<file path="config.mk">
export PLATFORM = ihp-sg13g2
export DESIGN_NAME = posit_batch_sequencer_flat
export DESIGN_NICKNAME = d
export VERILOG_FILES = /design/src/rtl/posit_batch_pkg.sv /design/src/rtl/posit_batch_sequencer_if.sv /design/src/rtl/posit_batch_sequencer_rise_detect.sv /design/src/rtl/posit_batch_sequencer.sv /design/src/flat_wrapper.sv
export SDC_FILE = /design/constraint.sdc
export NUM_CORES = 1
export LEC_CHECK = 0
export ABC_AREA = 0
export BUFFER_PORTS_ARGS = -buffer_cell sg13g2_buf_1
export CORE_UTILIZATION = 45
export CTS_CLUSTER_DIAMETER = 200
export DETAILED_ROUTE_END_ITERATION = 8
export PLACE_DENSITY = 0.73
export SYNTH_ARGS = -nofsm -noshare
export SYNTH_HDL_FRONTEND = slang
export SYNTH_SLANG_ARGS = --single-unit
</file>
<file path="constraint.sdc">
create_clock -name clock -period 2.6 [get_ports clock]
set_input_delay 0.52 -clock clock [delete_from_list [all_inputs] [get_ports clock]]
set_output_delay 0.52 -clock clock [all_outputs]
set_load 0.01 [all_outputs]
</file>
<file path="src/rtl/posit_batch_pkg.sv">
// Shared constants, FSM state encoding and the pair-count clamp helper
// for the posit batch sequencer.
package posit_batch_pkg;

    localparam int DATA_W    = 16;
    localparam int ADDR_W    = 11;
    localparam int MAX_PAIRS = 1024;

    typedef enum logic [2:0] {
        IDLE, RD_A, RD_B, WAIT_B, ISSUE, WAIT_RES, WRITE, DONE
    } state_t;

    // Operand pairs occupy two source words each, so at most half the RAM.
    function automatic logic [ADDR_W-1:0] clamp_count(input logic [ADDR_W-1:0] count);
        if (count > ADDR_W'(MAX_PAIRS)) begin
            return ADDR_W'(MAX_PAIRS);
        end
        return count;
    endfunction

endpackage

</file>
<file path="src/rtl/posit_batch_sequencer_if.sv">
// Control PIOs, both RAM second ports and the posit-unit handshake,
// bundled for the sequencer (master) and its environment (slave).
interface posit_batch_sequencer_if;
    import posit_batch_pkg::*;

    logic              start;
    logic [ADDR_W-1:0] count;
    logic              busy;
    logic              completed;

    logic [ADDR_W-1:0] src_address;
    logic              src_chipselect;
    logic              src_clken;
    logic              src_write;
    logic [DATA_W-1:0] src_writedata;
    logic [1:0]        src_byteenable;
    logic [DATA_W-1:0] src_readdata;

    logic [ADDR_W-1:0] dst_address;
    logic              dst_chipselect;
    logic              dst_clken;
    logic              dst_write;
    logic [DATA_W-1:0] dst_writedata;
    logic [1:0]        dst_byteenable;
    logic [DATA_W-1:0] dst_readdata;

    logic              op_valid;
    logic              op_ready;
    logic [DATA_W-1:0] op_num1;
    logic [DATA_W-1:0] op_num2;

    logic              res_valid;
    logic              res_ready;
    logic [DATA_W-1:0] res_data;

    modport master (
        input  start, count, src_readdata, dst_readdata, op_ready, res_valid, res_data,
        output busy, completed,
               src_address, src_chipselect, src_clken, src_write, src_writedata, src_byteenable,
               dst_address, dst_chipselect, dst_clken, dst_write, dst_writedata, dst_byteenable,
               op_valid, op_num1, op_num2, res_ready
    );

    modport slave (
        output start, count, src_readdata, dst_readdata, op_ready, res_valid, res_data,
        input  busy, completed,
               src_address, src_chipselect, src_clken, src_write, src_writedata, src_byteenable,
               dst_address, dst_chipselect, dst_clken, dst_write, dst_writedata, dst_byteenable,
               op_valid, op_num1, op_num2, res_ready
    );

endinterface

</file>
<file path="src/rtl/posit_batch_sequencer_rise_detect.sv">
// Registered rising-edge detector; a level held high across reset
// produces an edge on the first clock after reset releases.
module rise_detect (
    input  logic clock,
    input  logic reset,
    input  logic d,
    output logic rise
);

    logic d_reg;

    // Remember last cycle's level of the input.
    always_ff @(posedge clock or posedge reset) begin
        if (reset) begin
            d_reg <= 1'b0;
        end else begin
            d_reg <= d;
        end
    end

    assign rise = d & ~d_reg;

endmodule

</file>
<file path="src/rtl/posit_batch_sequencer.sv">
// Streams operand pairs from the source RAM through the posit unit into
// the destination RAM, one outstanding transaction at a time.
module posit_batch_sequencer
    import posit_batch_pkg::*;
(
    input  logic                    clock,
    input  logic                    reset,
    posit_batch_sequencer_if.master bus
);

    localparam logic [2:0] S_IDLE     = IDLE;
    localparam logic [2:0] S_RD_A     = RD_A;
    localparam logic [2:0] S_RD_B     = RD_B;
    localparam logic [2:0] S_WAIT_B   = WAIT_B;
    localparam logic [2:0] S_ISSUE    = ISSUE;
    localparam logic [2:0] S_WAIT_RES = WAIT_RES;
    localparam logic [2:0] S_WRITE    = WRITE;
    localparam logic [2:0] S_DONE     = DONE;

    logic [2:0]        state_reg;
    logic [2:0]        state_next;
    logic [ADDR_W-1:0] k_reg;
    logic [ADDR_W-1:0] total_reg;
    logic [DATA_W-1:0] a_reg;
    logic [DATA_W-1:0] b_reg;
    logic [DATA_W-1:0] r_reg;
    logic              completed_reg;

    logic              start_edge;
    logic              launch;
    logic              last_pair;
    logic [ADDR_W-1:0] total_launch;
    logic              unused_dst_readdata;

    rise_detect u_start_rise (
        .clock (clock),
        .reset (reset),
        .d     (bus.start),
        .rise  (start_edge)
    );

    // Start edges only count when no batch is running.
    assign launch       = start_edge & ((state_reg == S_IDLE) | (state_reg == S_DONE));
    assign total_launch = clamp_count(bus.count);
    assign last_pair    = (k_reg + ADDR_W'(1)) == total_reg;

    // The destination RAM is write-only from this side.
    assign unused_dst_readdata = ^bus.dst_readdata;

    // Next-state decode.
    always_comb begin
        state_next = state_reg;
        case (state_reg)
            S_IDLE, S_DONE: begin
                if (launch) begin
                    state_next = (total_launch == '0) ? S_DONE : S_RD_A;
                end else if (state_reg == S_DONE) begin
                    state_next = S_IDLE;
                end
            end
            S_RD_A:     state_next = S_RD_B;
            S_RD_B:     state_next = S_WAIT_B;
            S_WAIT_B:   state_next = S_ISSUE;
            S_ISSUE:    if (bus.op_ready) state_next = S_WAIT_RES;
            S_WAIT_RES: if (bus.res_valid) state_next = S_WRITE;
            S_WRITE:    state_next = last_pair ? S_DONE : S_RD_A;
            default:    state_next = S_IDLE;
        endcase
    end

    // State, pair index, batch length and the sticky completion flag.
    always_ff @(posedge clock or posedge reset) begin
        if (reset) begin
            state_reg     <= S_IDLE;
            k_reg         <= '0;
            total_reg     <= '0;
            completed_reg <= 1'b0;
        end else begin
            state_reg <= state_next;
            if (launch) begin
                total_reg     <= total_launch;
                k_reg         <= '0;
                // An empty batch completes immediately; otherwise clear the flag.
                completed_reg <= (total_launch == '0);
            end else if (state_reg == S_WRITE) begin
                if (last_pair) begin
                    completed_reg <= 1'b1;
                end else begin
                    k_reg <= k_reg + ADDR_W'(1);
                end
            end
        end
    end

    // Operand and result capture registers.
    always_ff @(posedge clock or posedge reset) begin
        if (reset) begin
            a_reg <= '0;
            b_reg <= '0;
            r_reg <= '0;
        end else begin
            if (state_reg == S_RD_B) a_reg <= bus.src_readdata;
            if (state_reg == S_WAIT_B) b_reg <= bus.src_readdata;
            if ((state_reg == S_WAIT_RES) && bus.res_valid) r_reg <= bus.res_data;
        end
    end

    assign bus.busy      = (state_reg != S_IDLE) && (state_reg != S_DONE);
    assign bus.completed = completed_reg;

    // k never exceeds MAX_PAIRS-1, so doubling it fits ADDR_W bits without wrap.
    assign bus.src_address    = (state_reg == S_RD_A) ? {k_reg[ADDR_W-2:0], 1'b0} :
                                (state_reg == S_RD_B) ? {k_reg[ADDR_W-2:0], 1'b1} : '0;
    assign bus.src_chipselect = (state_reg == S_RD_A) || (state_reg == S_RD_B);
    assign bus.src_clken      = bus.src_chipselect;
    assign bus.src_write      = 1'b0;
    assign bus.src_writedata  = '0;
    assign bus.src_byteenable = 2'b11;

    assign bus.dst_address    = (state_reg == S_WRITE) ? k_reg : '0;
    assign bus.dst_writedata  = (state_reg == S_WRITE) ? r_reg : '0;
    assign bus.dst_chipselect = (state_reg == S_WRITE);
    assign bus.dst_clken      = (state_reg == S_WRITE);
    assign bus.dst_write      = (state_reg == S_WRITE);
    assign bus.dst_byteenable = 2'b11;

    assign bus.op_valid  = (state_reg == S_ISSUE);
    assign bus.op_num1   = (state_reg == S_ISSUE) ? a_reg : '0;
    assign bus.op_num2   = (state_reg == S_ISSUE) ? b_reg : '0;
    assign bus.res_ready = (state_reg == S_WAIT_RES);

endmodule

</file>
<file path="src/flat_wrapper.sv">
// flat-port wrapper written by rule: the top's interface ports become plain ports
module posit_batch_sequencer_flat import posit_batch_pkg::*;
  (clock, reset, bus_start, bus_count, bus_src_readdata, bus_dst_readdata, bus_op_ready, bus_res_valid, bus_res_data, bus_busy, bus_completed, bus_src_address, bus_src_chipselect, bus_src_clken, bus_src_write, bus_src_writedata, bus_src_byteenable, bus_dst_address, bus_dst_chipselect, bus_dst_clken, bus_dst_write, bus_dst_writedata, bus_dst_byteenable, bus_op_valid, bus_op_num1, bus_op_num2, bus_res_ready);
  posit_batch_sequencer_if bus_i ();
  input  logic clock;
  input  logic reset;
  input wire logic [$bits(bus_i.start)-1:0] bus_start;
  input wire logic [$bits(bus_i.count)-1:0] bus_count;
  input wire logic [$bits(bus_i.src_readdata)-1:0] bus_src_readdata;
  input wire logic [$bits(bus_i.dst_readdata)-1:0] bus_dst_readdata;
  input wire logic [$bits(bus_i.op_ready)-1:0] bus_op_ready;
  input wire logic [$bits(bus_i.res_valid)-1:0] bus_res_valid;
  input wire logic [$bits(bus_i.res_data)-1:0] bus_res_data;
  output wire logic [$bits(bus_i.busy)-1:0] bus_busy;
  output wire logic [$bits(bus_i.completed)-1:0] bus_completed;
  output wire logic [$bits(bus_i.src_address)-1:0] bus_src_address;
  output wire logic [$bits(bus_i.src_chipselect)-1:0] bus_src_chipselect;
  output wire logic [$bits(bus_i.src_clken)-1:0] bus_src_clken;
  output wire logic [$bits(bus_i.src_write)-1:0] bus_src_write;
  output wire logic [$bits(bus_i.src_writedata)-1:0] bus_src_writedata;
  output wire logic [$bits(bus_i.src_byteenable)-1:0] bus_src_byteenable;
  output wire logic [$bits(bus_i.dst_address)-1:0] bus_dst_address;
  output wire logic [$bits(bus_i.dst_chipselect)-1:0] bus_dst_chipselect;
  output wire logic [$bits(bus_i.dst_clken)-1:0] bus_dst_clken;
  output wire logic [$bits(bus_i.dst_write)-1:0] bus_dst_write;
  output wire logic [$bits(bus_i.dst_writedata)-1:0] bus_dst_writedata;
  output wire logic [$bits(bus_i.dst_byteenable)-1:0] bus_dst_byteenable;
  output wire logic [$bits(bus_i.op_valid)-1:0] bus_op_valid;
  output wire logic [$bits(bus_i.op_num1)-1:0] bus_op_num1;
  output wire logic [$bits(bus_i.op_num2)-1:0] bus_op_num2;
  output wire logic [$bits(bus_i.res_ready)-1:0] bus_res_ready;
  assign bus_i.start = bus_start;
  assign bus_i.count = bus_count;
  assign bus_i.src_readdata = bus_src_readdata;
  assign bus_i.dst_readdata = bus_dst_readdata;
  assign bus_i.op_ready = bus_op_ready;
  assign bus_i.res_valid = bus_res_valid;
  assign bus_i.res_data = bus_res_data;
  assign bus_busy = bus_i.busy;
  assign bus_completed = bus_i.completed;
  assign bus_src_address = bus_i.src_address;
  assign bus_src_chipselect = bus_i.src_chipselect;
  assign bus_src_clken = bus_i.src_clken;
  assign bus_src_write = bus_i.src_write;
  assign bus_src_writedata = bus_i.src_writedata;
  assign bus_src_byteenable = bus_i.src_byteenable;
  assign bus_dst_address = bus_i.dst_address;
  assign bus_dst_chipselect = bus_i.dst_chipselect;
  assign bus_dst_clken = bus_i.dst_clken;
  assign bus_dst_write = bus_i.dst_write;
  assign bus_dst_writedata = bus_i.dst_writedata;
  assign bus_dst_byteenable = bus_i.dst_byteenable;
  assign bus_op_valid = bus_i.op_valid;
  assign bus_op_num1 = bus_i.op_num1;
  assign bus_op_num2 = bus_i.op_num2;
  assign bus_res_ready = bus_i.res_ready;
  posit_batch_sequencer u_core (.clock(clock), .reset(reset), .bus(bus_i));
endmodule
</file>
==> impl_summary.txt, run 1 <==
----------------------------------------------------
[Outcome]
  Status ... complete, but fails checks
  Violations in the final reports ... max-fanout violations

[Timing]
  Largest clock skew in the final design ... 0.00398 ns
  Timing-limited maximum frequency ... 470 MHz
  Hold Fails Final Rpt ... 0
  Tcrit/Tclk final ... 0.819
  Worst slew margin ... 0.839
  Slew at the pin with the worst max-slew slack ... 0.403 ns
  Time the final worst path needs with I/O delays and setup ... 2.13 ns
  Final-layout setup total negative slack ... 0 ns
  Number of max-fanout violations in the final report ... 1
  Setup repair after global routing missed its margin ... no
  Setup-failing EPs final ... 0
  Number of slew-limit violations in the final report ... 0

[Place]
  Total half-perimeter wirelength after legalization and detailed placement ... 12.4 mm
  RePlAce Congestion ... 0.561
  Area after DPL ... 8480 µm²
  Count of buffers from port buffering ... 126

[Power]
  Power density over the cells ... 483 nW/µm²
  Maximum VDD drop ... 5.84 mV
  P_int ... 3.26 mW
  Clock network fraction of design power ... 0.181
  Switching Fraction ... 0.243
  P_leak ... 530 nW
  Comb pwr share ... 0.251
  Fraction of power consumed by sequential logic ... 0.569
  Net switching power ... 1.05 mW

[Critical path]
  Data required time at the worst endpoint ... 2.81 ns
  List of cells traversed by the critical path ... and3_1, buf_1, and3_1, nand2_2, a221oi_1, nand4_1, a21oi_2, a21o_1
  Worst Path Arrival ... 2.34 ns
  Buffers plus inverters on the worst setup path ... 1
  CP Class ... register to register
  Longest individual stage delay on the worst path ... 0.43 ns
  Crit. End Element ... register
  Endpoint of the most critical register-to-register path ... u_core.k_reg[6]
  Dominant delay contributor by cell family on the critical path ... simple AND/OR/NAND/NOR gates
  Flop-to-flop setup slack ... 0.47 ns
  Critical Path Slowest Stage Cell ... sg13g2_nand4_1
  Worst reg2reg startpoint ... u_core.k_reg[0]
  Nature of the critical path startpoint ... register
  Logic depth of the worst register-to-register path ... 8
  Critical path fanouts, max ... 8
  Crit-path most repeated cell ... sg13g2_and3_1

[Hold path]
  Min-delay src ... bus_start
  Worst Hold End ... u_core.u_start_rise.d_reg
  Number of cells traversed by the worst hold path ... 1
  Type of the worst min-delay path ... input port to register

[Floorplan]
  Floorplan die height ... 165 µm
  Number of well taps ... 0
  Die X-Extent ... 165 µm
  CORE AREA ... 16700 µm²
  Number of rows created at floorplan ... 34
  Top Ports ... 164
  Effective utilization at floorplan ... 0.458
  Die footprint ... 27300 µm²

[GRT]
  Number of global-route vias before repair ... 3558
  Global-route wire length before repair ... 23.5 mm
  Pin count of the biggest net entering global routing ... 17
  Global routing usage summed across all routing layers ... 0.0772
  GR Overflow Total ... 0
  Number of antenna violations at the first check in global routing ... 0

[CTS]
  Cts bufs inserted ... 17
  # hold bufs at CTS ... 0
  # resized after CTS ... 0
  CTS tree ... done
  Post-CTS repair timing setup buffer count ... 0
  Maximum clock insertion buffer count ... 2
  Sink Count ... 75
  Clock latency on the worst-skew pair ... 0.33 ns
  Cell chosen for the clock root ... sg13g2_buf_4
  Worst-path clk slew ... 0.03 ns
  H-tree levels ... 4

[Finish]
  Antenna fix cells ... 0
  Layout overhead on the synthesized area ... 16.8%
  Final net count ... 665
  Post-layout instance area ... 8900 µm²
  Share of post-route cells with drive strength above 1 ... 0.0331

[Yosys]
  Distinct cells, synth ... 33
  Sequential cell area fraction in the yosys report ... 0.482
  Cell Area, Synth ... 7620 µm²
  Yosys warning count ... 1
  Mapped Avg Cell Area ... 16.9 µm²
  Post-synthesis instance total ... 450
  Number of storage elements in the synthesis netlist ... 75

[Route]
  Detailed Route WL ... 15.5 mm
  Via count normalized by instance count ... 5.69
  Number of violations reported at the end of detailed-routing iteration 0 ... 173
  Post-detailed-route wirelength per cell ... 25.7 µm
  Number of vias in the routed layout ... 3438
  Detailed Routing Iterations Pass 1 ... 4
  Number of design rule violations left after detail routing ... 0
  Antenna-violating nets left ... 0

[Job]
  Max-cap viol count ... 0

----------------------------------------------------
==> cell type report <==
cell class / instances / area, µm²
Clock buffer: 17 / 392
Multi-Input combinational cell: 303 / 3340
Inverter: 11 / 61.7
Fill cell: 931 / 7760
Tie cell: 21 / 152
Clock inverter: 5 / 27.2
Sequential cell: 75 / 3670
Timing Repair Buffer: 172 / 1250
==> routing by layer <==
| metal | vias to the layer above | wire [µm] | GRT usage |
|---|---|---|---|
| Metal1 | 1834 | - | - |
| Metal4 | 0 | 250 | 0.000846 |
| Metal2 | 1552 | 8140 | 0.192 |
| Metal5 | - | 0 | 0 |
| Metal3 | 52 | 7110 | 0.123 |
==> worst max-delay path by stage <==
stage | startpoint | cells past startpoint | endpoint
3_5_place_dp | u_core.k_reg[0] | 8 | u_core.k_reg[0]
4_1_cts | u_core.k_reg[0] | 8 | u_core.k_reg[6]
6_report | u_core.k_reg[0] | 8 | u_core.k_reg[6]
5_1_grt | u_core.k_reg[0] | 8 | u_core.k_reg[6]
3_3_place_gp | u_core.k_reg[0] | 8 | u_core.k_reg[6]
2_1_floorplan | reset | 1 | u_core.a_reg[0]
==> cell usage in the layout (no fill, tap or decap), types with 5 or more instances in the layout <==
cell             netlist  layout
sg13g2_buf_1          47     172
sg13g2_dfrbpq_1       75      75
sg13g2_and2_1         72      72
sg13g2_mux2_1         51      51
sg13g2_o21ai_1        24      24
sg13g2_nand2_1        22      22
sg13g2_nor2_1         19      19
sg13g2_a21oi_1        17      17
sg13g2_tielo           1      17
sg13g2_buf_8           2      16
sg13g2_inv_1          10      15
sg13g2_nor2b_1        12      12
sg13g2_nand3_1        11      11
sg13g2_nand2b_1       11      11
sg13g2_nor3_1          9       9
sg13g2_a21o_1          8       8
sg13g2_nand4_1         7       7
sg13g2_xnor2_1         6       6
sg13g2_and3_1          6       6
sg13g2_a221oi_1        5       5
sg13g2_nand3b_1        5       5
==> power by group through the flow <==
stage               sequential [mW]  clock (mW)  combinational [mW]
finish                         2.45       0.778                1.08
global route                   2.50       0.844                1.19
CTS                            2.45       0.797                1.09
detailed placement             2.45           0                1.10
global placement               2.45           0                1.05
floorplan                      2.38           0               0.852
==> stage by stage <==
step	hold WS [ns]	setup slack (ns)	utilization	total power, mW	std cells
floorplan	0.272	0.568	-	3.23	469
global placement	0.296	0.590	0.509	3.51	582
detailed placement	0.297	0.526	0.509	3.55	582
CTS	0.272	0.519	0.534	4.33	604
global route	0.255	0.370	0.534	4.53	604
finish	0.282	0.470	0.534	4.30	604
==> cells by family (layout without fill, tap and decap cells) <==
family                    count (synthesis)  in the layout  share of synthesized area
and+or+nand+nor                         185            185                      0.222
other                                     2             21                    0.00190
DFF                                      75             75                      0.482
muxes                                    51             51                      0.121
AOI/OAI and AO/OA                        58             58                     0.0778
xor gates and xnor gates                  9              9                     0.0171
buffers and inverters                    70            205                     0.0771
==> synthesized netlist by cell type <==
cell,count,area share
sg13g2_tiehi,1,0.00095
sg13g2_or3_1,4,0.0067
sg13g2_buf_4,2,0.0038
sg13g2_dfrbpq_1,75,0.48
sg13g2_xor2_1,3,0.0057
sg13g2_nand3b_1,5,0.0083
sg13g2_tielo,1,0.00095
sg13g2_nor2b_1,12,0.014
sg13g2_a21oi_1,17,0.020
sg13g2_a21o_1,8,0.013
sg13g2_nor2_1,19,0.018
sg13g2_and2_1,72,0.086
sg13g2_nor3_1,9,0.011
sg13g2_nand2_2,1,0.0014
sg13g2_buf_1,47,0.045
sg13g2_xnor2_1,6,0.011
sg13g2_nor4_1,3,0.0043
sg13g2_inv_2,1,0.00095
sg13g2_and4_1,3,0.0057
sg13g2_buf_8,2,0.0062
sg13g2_inv_1,10,0.0071
sg13g2_mux2_1,51,0.12
sg13g2_nand2_1,22,0.021
sg13g2_a21oi_2,1,0.0019
sg13g2_o21ai_1,24,0.029
sg13g2_buf_2,7,0.0083
sg13g2_a22oi_1,3,0.0043
sg13g2_nand4_1,7,0.010
sg13g2_buf_16,1,0.0060
sg13g2_and3_1,6,0.010
sg13g2_nand3_1,11,0.013
sg13g2_nand2b_1,11,0.013
sg13g2_a221oi_1,5,0.0095
(Power assumes the default switching activity.)
==> run 2, diff against run 1 <==
--- a/config.mk
+++ b/config.mk
@@ -5,12 +5,12 @@
 export SDC_FILE = /design/constraint.sdc
 export NUM_CORES = 1
 export LEC_CHECK = 0
-export ABC_AREA = 0
+export ABC_AREA = 1
 export BUFFER_PORTS_ARGS = -buffer_cell sg13g2_buf_1
 export CORE_UTILIZATION = 45
 export CTS_CLUSTER_DIAMETER = 200
 export DETAILED_ROUTE_END_ITERATION = 8
-export PLACE_DENSITY = 0.73
+export PLACE_DENSITY = 0.74
 export SYNTH_ARGS = -nofsm -noshare
 export SYNTH_HDL_FRONTEND = slang
 export SYNTH_SLANG_ARGS = --single-unit
==> constraint.sdc (replaced) <==
create_clock -name clock -period 2.1 [get_ports clock]
set_input_delay 0.42 -clock clock [delete_from_list [all_inputs] [get_ports clock]]
set_output_delay 0.42 -clock clock [all_outputs]
set_load 0.01 [all_outputs]
==> run 2 against run 1 <==
  * The flow still finishes with violations (max-fanout violations)
  * Register-to-register slack worse by 0.27 ns
  * Routed wire length down 3.8%
  * Global-route usage up 0.26 points
  * Sequential power up 13%
  * Worst hold slack worse by 0.094 ns
  * Highest routed layer unchanged
==> impl_summary.txt, run 2 <==
----------------------------------------------------
[Outcome]
  Status ... complete, but fails checks (unchanged)
  Violations in the final reports ... max-fanout violations (unchanged)

[GRT]
  Global routing usage summed across all routing layers ... 0.0799 (was 0.0772)
  Number of antenna violations at the first check in global routing ... 0 (unchanged)
  Global-route wire length before repair ... 23.8 mm (was 23.5 mm)
  Number of global-route vias before repair ... 3700 (was 3558)
  GR Overflow Total ... 0 (unchanged)
  Pin count of the biggest net entering global routing ... 17 (unchanged)

[CTS]
  Clock latency on the worst-skew pair ... 0.33 ns (about the same)
  Cts bufs inserted ... 17 (unchanged)
  # hold bufs at CTS ... 0 (unchanged)
  Maximum clock insertion buffer count ... 2 (unchanged)
  Sink Count ... 75 (unchanged)
  CTS tree ... done (unchanged)
  Worst-path clk slew ... 0.03 ns (about the same)
  Cell chosen for the clock root ... sg13g2_buf_4 (unchanged)
  H-tree levels ... 4 (unchanged)

[Power]
  Overall power ... 4.66 mW (was 4.30 mW)
  Maximum VDD drop ... 10.2 mV (was 5.84 mV)
  Net switching power ... 1.03 mW (was 1.05 mW)
  Fraction of power consumed by sequential logic ... 0.595 (was 0.569)
  Switching Fraction ... 0.221 (was 0.243)
  P_int ... 3.63 mW (was 3.26 mW)
  Comb pwr share ... 0.199 (was 0.251)
  P_leak ... 481 nW (was 530 nW)
  Clock network fraction of design power ... 0.206 (was 0.181)
  Power density over the cells ... 540 nW/µm² (was 483 nW/µm²)

[Timing]
  Largest clock skew in the final design ... 0.00672 ns (was 0.00398 ns)
  Time the final worst path needs with I/O delays and setup ... 1.90 ns (was 2.13 ns)
  Setup-failing EPs final ... 0 (unchanged)
  Final worst setup slack ... 0.196 ns (was 0.470 ns)
  Hold slack final ... 0.188 ns (was 0.282 ns)
  Number of max-fanout violations in the final report ... 1 (unchanged)
  Number of slew-limit violations in the final report ... 0 (unchanged)
  Tcrit/Tclk final ... 0.906 (was 0.819)
  Hold Fails Final Rpt ... 0 (unchanged)
  Final-layout setup total negative slack ... 0 ns (unchanged)
  Setup repair after global routing missed its margin ... no (unchanged)
  Timing-limited maximum frequency ... 525 MHz (was 470 MHz)
  Slew at the pin with the worst max-slew slack ... 0.331 ns (was 0.403 ns)
  Worst slew margin ... 0.868 (was 0.839)

[Yosys]
  Post-synthesis cell type with the largest combined area ... sg13g2_dfrbpq_1 (unchanged)
  Area share of the leading cell type in the synthesized netlist ... 0.513 (was 0.482)
  Distinct cells, synth ... 28 (was 33)
  Mapped Avg Cell Area ... 14.0 µm² (was 16.9 µm²)
  Sequential cell area fraction in the yosys report ... 0.513 (was 0.482)
  Cell Area, Synth ... 7160 µm² (was 7620 µm²)
  Top flip-flop cell by instance count after synthesis ... sg13g2_dfrbpq_1 (unchanged)
  Top-count cell post-synth ... sg13g2_nor2_1 (was sg13g2_dfrbpq_1)
  Top post-synthesis cells by count ... sg13g2_nor2_1, sg13g2_nand2_1, sg13g2_dfrbpq_1, sg13g2_inv_1, sg13g2_buf_1 (was sg13g2_dfrbpq_1, sg13g2_and2_1, sg13g2_mux2_1, sg13g2_buf_1, sg13g2_o21ai_1)
  Yosys warning count ... 1 (unchanged)
  Post-synthesis instance total ... 511 (was 450)
  Number of storage elements in the synthesis netlist ... 75 (unchanged)
  Top cells by area, synth ... sg13g2_dfrbpq_1, sg13g2_nor2_1, sg13g2_nand2_1, sg13g2_inv_1, sg13g2_buf_1 (was sg13g2_dfrbpq_1, sg13g2_mux2_1, sg13g2_and2_1, sg13g2_buf_1, sg13g2_o21ai_1)

[Place]
  Count of buffers from port buffering ... 126 (unchanged)
  Total half-perimeter wirelength after legalization and detailed placement ... 12.4 mm (about the same)
  RePlAce Congestion ... 0.558 (was 0.561)
  DP Worst Slack ... 0.214 ns (was 0.526 ns)
  Area after DPL ... 8190 µm² (was 8480 µm²)

[Finish]
  Antenna fix cells ... 0 (unchanged)
  Top library cells by usage in the layout, fill and taps aside ... sg13g2_buf_1, sg13g2_nor2_1, sg13g2_nand2_1 (was sg13g2_buf_1, sg13g2_dfrbpq_1, sg13g2_and2_1)
  Final net count ... 740 (was 665)
  Share of post-route cells with drive strength above 1 ... 0.0486 (was 0.0331)
  Layout overhead on the synthesized area ... 20.5% (was 16.8%)
  Most common cell after layout, fill and taps aside ... sg13g2_buf_1 (unchanged)
  Post-layout instance area ... 8630 µm² (was 8900 µm²)

[Job]
  Max-cap viol count ... 0 (unchanged)

[Floorplan]
  Die footprint ... 26000 µm² (was 27300 µm²)
  Number of rows created at floorplan ... 33 (was 34)
  Floorplan die height ... 161 µm (was 165 µm)
  CORE AREA ... 15700 µm² (was 16700 µm²)
  Die X-Extent ... 161 µm (was 165 µm)
  Top Ports ... 164 (unchanged)
  Effective utilization at floorplan ... 0.457 (was 0.458)
  Number of well taps ... 0 (unchanged)

[Route]
  Detailed Routing Iterations Pass 1 ... 4 (unchanged)
  Antenna-violating nets left ... 0 (unchanged)
  Post-detailed-route wirelength per cell ... 22.0 µm (was 25.7 µm)
  Number of vias in the routed layout ... 3494 (was 3438)
  Number of design rule violations left after detail routing ... 0 (unchanged)
  Via count normalized by instance count ... 5.15 (was 5.69)
  Detailed Route WL ... 14.9 mm (was 15.5 mm)
  Number of violations reported at the end of detailed-routing iteration 0 ... 175 (was 173)

[Critical path]
  Nature of the critical path startpoint ... register (unchanged)
  CP Class ... register to register (unchanged)
  Critical path fanouts, max ... 7 (was 8)
  Worst Path Arrival ... 2.12 ns (was 2.34 ns)
  Data required time at the worst endpoint ... 2.31 ns (was 2.81 ns)
  Crit. End Element ... register (unchanged)

[Hold path]
  Type of the worst min-delay path ... input port to register (unchanged)

----------------------------------------------------
run 2: layer usage:
layer / global-route usage / vias up / wire [µm]
Metal1: - / 1928 / -
Metal2: 0.201 / 1515 / 7960
Metal3: 0.127 / 51 / 6690
Metal4: 0 / 0 / 258
Metal5: 0 / - / 0
run 2: worst paths after layout:
| path | from | slack (ns) | depth (start not counted) | to |
|---|---|---|---|---|
| hold reg to reg | u_core.a_reg[6] | 0.29 | 2 | u_core.a_reg[6] |
| setup / recovery | u_core.k_reg[1] | 0.20 | 14 | u_core.k_reg[0] |
| min in group asynchronous | reset | 0.51 | 3 | u_core.r_reg[11] |
| hold / removal | bus_start | 0.19 | 1 | u_core.u_start_rise.d_reg |
| max in group asynchronous | reset | 1.15 | 5 | u_core.b_reg[15] |
| setup reg to reg | u_core.k_reg[1] | 0.20 | 14 | u_core.k_reg[0] |
run 2: cell type report:
type	count	area (µm²)
Clock buffer	17	392
Clock inverter	5	27.2
Tie cell	21	152
Inverter	71	394
Sequential cell	75	3680
Timing Repair Buffer	171	1250
Fill cell	909	7060
Multi-Input combinational cell	319	2740
run 2: cells by family after synthesis:
logic type / count (synthesis) / share of synthesized area
other: 2 / 0.00203
multiplexers: 4 / 0.0101
buffers and inverters: 115 / 0.103
flip-flops: 75 / 0.513
XOR/XNOR: 8 / 0.0162
AO/OA/AOI/OAI: 58 / 0.0735
AND/OR/NAND/NOR: 249 / 0.282
run 2: repair_timing:
item	in CTS	in global routing
setup buffers	0	2
setup endpoints to repair	0	10
resized for setup	0	2
hold endpoints to repair	0	0
run 2: power groups by stage:
stage	sequential (mW)	combinational, mW	clock (mW)
2_1_floorplan	2.74	0.698	0
3_3_place_gp	2.78	0.898	0
3_5_place_dp	2.79	0.926	0
4_1_cts	2.77	0.935	0.981
5_1_grt	2.81	1.05	1.04
6_report	2.77	0.928	0.961
run 2: metrics by stage:
stage,util,cells
after floorplan,-,530
after global placement,0.522,655
after detailed placement,0.522,655
after CTS,0.549,677
after global routing,0.550,679
final,0.550,679
run 2: critical path, stage by stage (launching register included):
cell and delay (ns):
sg13g2_dfrbpq_1 0.25, sg13g2_nand2_2 0.09, sg13g2_nor3_2 0.13, sg13g2_nand3_1 0.16
sg13g2_buf_1 0.11, sg13g2_xnor2_1 0.12, sg13g2_xnor2_1 0.11, sg13g2_nor2_1 0.12
sg13g2_nand2_2 0.07, sg13g2_nor2b_2 0.06, sg13g2_nand3_1 0.12, sg13g2_nand2_2 0.11
sg13g2_buf_1 0.17, sg13g2_nand3_1 0.11, sg13g2_nand2_1 0.05
==> run 3, diff against run 2 <==
--- a/config.mk
+++ b/config.mk
@@ -10,7 +10,7 @@
 export CORE_UTILIZATION = 45
 export CTS_CLUSTER_DIAMETER = 200
 export DETAILED_ROUTE_END_ITERATION = 8
-export PLACE_DENSITY = 0.74
+export PLACE_DENSITY = 0.77
 export SYNTH_ARGS = -nofsm -noshare
 export SYNTH_HDL_FRONTEND = slang
 export SYNTH_SLANG_ARGS = --single-unit
==> constraint.sdc (replaced) <==
create_clock -name clock -period 1.75 [get_ports clock]
set_input_delay 0.35 -clock clock [delete_from_list [all_inputs] [get_ports clock]]
set_output_delay 0.35 -clock clock [all_outputs]
set_load 0.01 [all_outputs]
==> run 3 against run 2 <==
  * Design area grew 3.6%
  * Combinational power is 31% higher
  * Routed wire length grew 3.6%
  * Cell count is 3.7% higher
  * Utilization rose by 2.0 points
  * The run still ends with max-fanout violations unresolved
  * Maximum frequency increased by 8.8%
  * Critical path depth is the same
==> impl_summary.txt, run 3 (synthesis results as in run 2) <==
----------------------------------------------------
[CTS]
  Maximum clock insertion buffer count ... 2 (unchanged)
  CTS tree ... done (unchanged)
  Cell chosen for the clock root ... sg13g2_buf_4 (unchanged)
  Cts bufs inserted ... 17 (unchanged)
  Worst-path clk slew ... 0.03 ns (about the same)
  # hold bufs at CTS ... 0 (unchanged)
  H-tree levels ... 4 (unchanged)
  Sink Count ... 75 (unchanged)
  Clock latency on the worst-skew pair ... 0.33 ns (about the same)

[GRT]
  Pin count of the biggest net entering global routing ... 17 (unchanged)
  Number of global-route vias before repair ... 3803 (was 3700)
  Global-route wire length before repair ... 24.2 mm (was 23.8 mm)
  Number of antenna violations at the first check in global routing ... 0 (unchanged)
  GR Overflow Total ... 0 (unchanged)
  Global routing usage summed across all routing layers ... 0.0803 (was 0.0799)

[Power]
  Fraction of power consumed by sequential logic ... 0.584 (was 0.595)
  Maximum VDD drop ... 10.5 mV (was 10.2 mV)
  Power density over the cells ... 635 nW/µm² (was 540 nW/µm²)
  Comb pwr share ... 0.214 (was 0.199)
  Switching Fraction ... 0.224 (was 0.221)
  P_int ... 4.41 mW (was 3.63 mW)
  Net switching power ... 1.27 mW (was 1.03 mW)
  Clock network fraction of design power ... 0.201 (was 0.206)
  P_leak ... 466 nW (was 481 nW)

[Timing]
  Setup repair after global routing missed its margin ... yes (was no)
  Worst slew margin ... 0.850 (was 0.868)
  Slew at the pin with the worst max-slew slack ... 0.377 ns (was 0.331 ns)
  Timing-limited maximum frequency ... 572 MHz (was 525 MHz)
  Tcrit/Tclk final ... 0.999 (was 0.906)
  Number of slew-limit violations in the final report ... 0 (unchanged)
  Hold Fails Final Rpt ... 0 (unchanged)
  Largest clock skew in the final design ... 0.00313 ns (was 0.00672 ns)
  Number of max-fanout violations in the final report ... 1 (unchanged)
  Final worst setup slack ... 0.000999 ns (was 0.196 ns)
  Final-layout setup total negative slack ... 0 ns (unchanged)
  Time the final worst path needs with I/O delays and setup ... 1.75 ns (was 1.90 ns)
  Setup-failing EPs final ... 0 (unchanged)

[Critical path]
  Dominant delay contributor by cell family on the critical path ... simple AND/OR/NAND/NOR gates (unchanged)
  Critical Path Slowest Stage Cell ... sg13g2_dfrbpq_2 (was sg13g2_dfrbpq_1)
  CP Class ... register to register (unchanged)
  Nature of the critical path startpoint ... register (unchanged)
  Worst Path Arrival ... 1.96 ns (was 2.12 ns)
  Longest individual stage delay on the worst path ... 0.21 ns (was 0.25 ns)
  Data required time at the worst endpoint ... 1.96 ns (was 2.31 ns)
  Endpoint of the most critical register-to-register path ... u_core.k_reg[8] (was u_core.k_reg[0])
  Flop-to-flop setup slack ... 0.001 ns (was 0.20 ns)
  Logic depth of the worst register-to-register path ... 14 (unchanged)
  Worst reg2reg startpoint ... u_core.k_reg[0] (was u_core.k_reg[1])
  Crit-path most repeated cell ... sg13g2_nand3_1
  Buffers plus inverters on the worst setup path ... 2 (unchanged)
  Critical path fanouts, max ... 5 (was 7)
  List of cells traversed by the critical path ... nand2_2, nor3_2, nand3_1, buf_4, nor2_2, nand3_1, nand2_1, nand2_2, xnor2_1, nand3_1, nand2_2, buf_8, nand3_1, nand2_1 (was nand2_2, nor3_2, nand3_1, buf_1, xnor2_1, xnor2_1, nor2_1, nand2_2, nor2b_2, nand3_1, nand2_2, buf_1, nand3_1, nand2_1)
  Crit. End Element ... register (unchanged)

[Place]
  # placed instances ... 662 (was 655)
  RePlAce Congestion ... 0.581 (was 0.558)
  DP Worst Slack ... -0.00997 ns (was 0.214 ns)
  Count of buffers from port buffering ... 126 (unchanged)
  Total half-perimeter wirelength after legalization and detailed placement ... 12.6 mm (was 12.4 mm)

[Floorplan]
  Number of rows created at floorplan ... 33 (unchanged)
  Effective utilization at floorplan ... 0.457 (unchanged)
  Die X-Extent ... 161 µm (unchanged)
  Top Ports ... 164 (unchanged)
  Number of well taps ... 0 (unchanged)
  CORE AREA ... 15700 µm² (unchanged)
  Die footprint ... 26000 µm² (unchanged)
  Floorplan die height ... 161 µm (unchanged)

[Route]
  Antenna-violating nets left ... 0 (unchanged)
  Number of design rule violations left after detail routing ... 0 (unchanged)
  Via count normalized by instance count ... 5.20 (was 5.15)
  Number of violations reported at the end of detailed-routing iteration 0 ... 157 (was 175)
  Post-detailed-route wirelength per cell ... 21.9 µm (was 22.0 µm)
  Detailed Route WL ... 15.4 mm (was 14.9 mm)
  Number of vias in the routed layout ... 3663 (was 3494)
  Detailed Routing Iterations Pass 1 ... 4 (unchanged)

[Outcome]
  Status ... complete, but fails checks (unchanged)
  Violations in the final reports ... max-fanout violations (unchanged)

[Finish]
  Layout overhead on the synthesized area ... 24.8% (was 20.5%)
  Most common cell after layout, fill and taps aside ... sg13g2_buf_1 (unchanged)
  Share of post-route cells with drive strength above 1 ... 0.0866 (was 0.0486)
  Antenna fix cells ... 0 (unchanged)
  Final net count ... 765 (was 740)
  Final std cells w/o fill ... 704 (was 679)
  Core utilization of the finished layout ... 0.570 (was 0.550)
  Top library cells by usage in the layout, fill and taps aside ... sg13g2_buf_1, sg13g2_nor2_1, sg13g2_inv_1, sg13g2_nand2_1, sg13g2_dfrbpq_1 (was sg13g2_buf_1, sg13g2_nor2_1, sg13g2_nand2_1)

[Hold path]
  Number of cells traversed by the worst hold path ... 1 (unchanged)
  Min-delay src ... bus_start (unchanged)
  Worst Hold End ... u_core.u_start_rise.d_reg (unchanged)
  Type of the worst min-delay path ... input port to register (unchanged)

[Job]
  Max-cap viol count ... 0 (unchanged)

----------------------------------------------------
==> run 3: changes by cell type in the layout (fill, tap and decap cells not counted), moves of 4 or more <==
cell            previous run  this run
sg13g2_buf_1             170       179
sg13g2_nand2_1            78        72
sg13g2_nand2_2             7        13
sg13g2_buf_8              16        20
sg13g2_buf_2               0        11
==> run 3: layout make-up <==
class                           count  area [µm²]
Multi-Input combinational cell    319        2770
Clock buffer                       17         392
Fill cell                         879        6750
Clock inverter                      5        27.2
Inverter                           71         397
Sequential cell                    75        3680
Tie cell                           21         152
Timing Repair Buffer              196        1520
==> run 3: metrics by stage <==
step	power (mW)	hold slack, ns	area (µm²)
after global placement	4.42	0.276	8250
after CTS	5.65	0.128	8710
after detailed placement	4.49	0.280	8260
final	5.68	0.144	8940
after floorplan	4.13	0.266	7300
after global routing	5.99	0.116	8940
==> run 3: worst max-delay path by stage <==
stage	slack (ns)	startpoint	endpoint	depth (start not counted)
after floorplan	0.24	u_core.k_reg[0]	u_core.k_reg[0]	13
after global placement	0.07	u_core.k_reg[0]	u_core.k_reg[0]	13
after detailed placement	-0.01	u_core.k_reg[0]	u_core.k_reg[2]	13
after CTS	0.01	u_core.k_reg[0]	u_core.k_reg[2]	14
after global routing	-0.15	u_core.k_reg[1]	u_core.k_reg[8]	16
final	0.001	u_core.k_reg[0]	u_core.k_reg[8]	14
==> run 3: repair_timing <==
item | in CTS | in global routing
gates resized for setup | 4 | 19
pin swaps | 2 | 14
gates cloned | 0 | 0
setup endpoints to repair | 43 | 38
setup buffers | 2 | 18
==> run 3: layer usage <==
metal	wire length (µm)	track usage
Metal5	0	0
Metal4	265	0
Metal3	7090	0.130
Metal2	8080	0.199
==> run 3: worst reg2reg max path: cells and delay by family (launching register included) <==
kind	cells	stage delay (ns)
simple gates	11	1.09
flops	1	0.21
xor+xnor	1	0.12
buf+inv	2	0.21
==> run 3: power by group through the flow <==
stage	logic (mW)	registers [mW]	clock network [mW]
floorplan	0.838	3.29	0
global placement	1.10	3.33	0
detailed placement	1.15	3.34	0
CTS	1.16	3.32	1.17
global route	1.37	3.36	1.25
finish	1.22	3.32	1.14
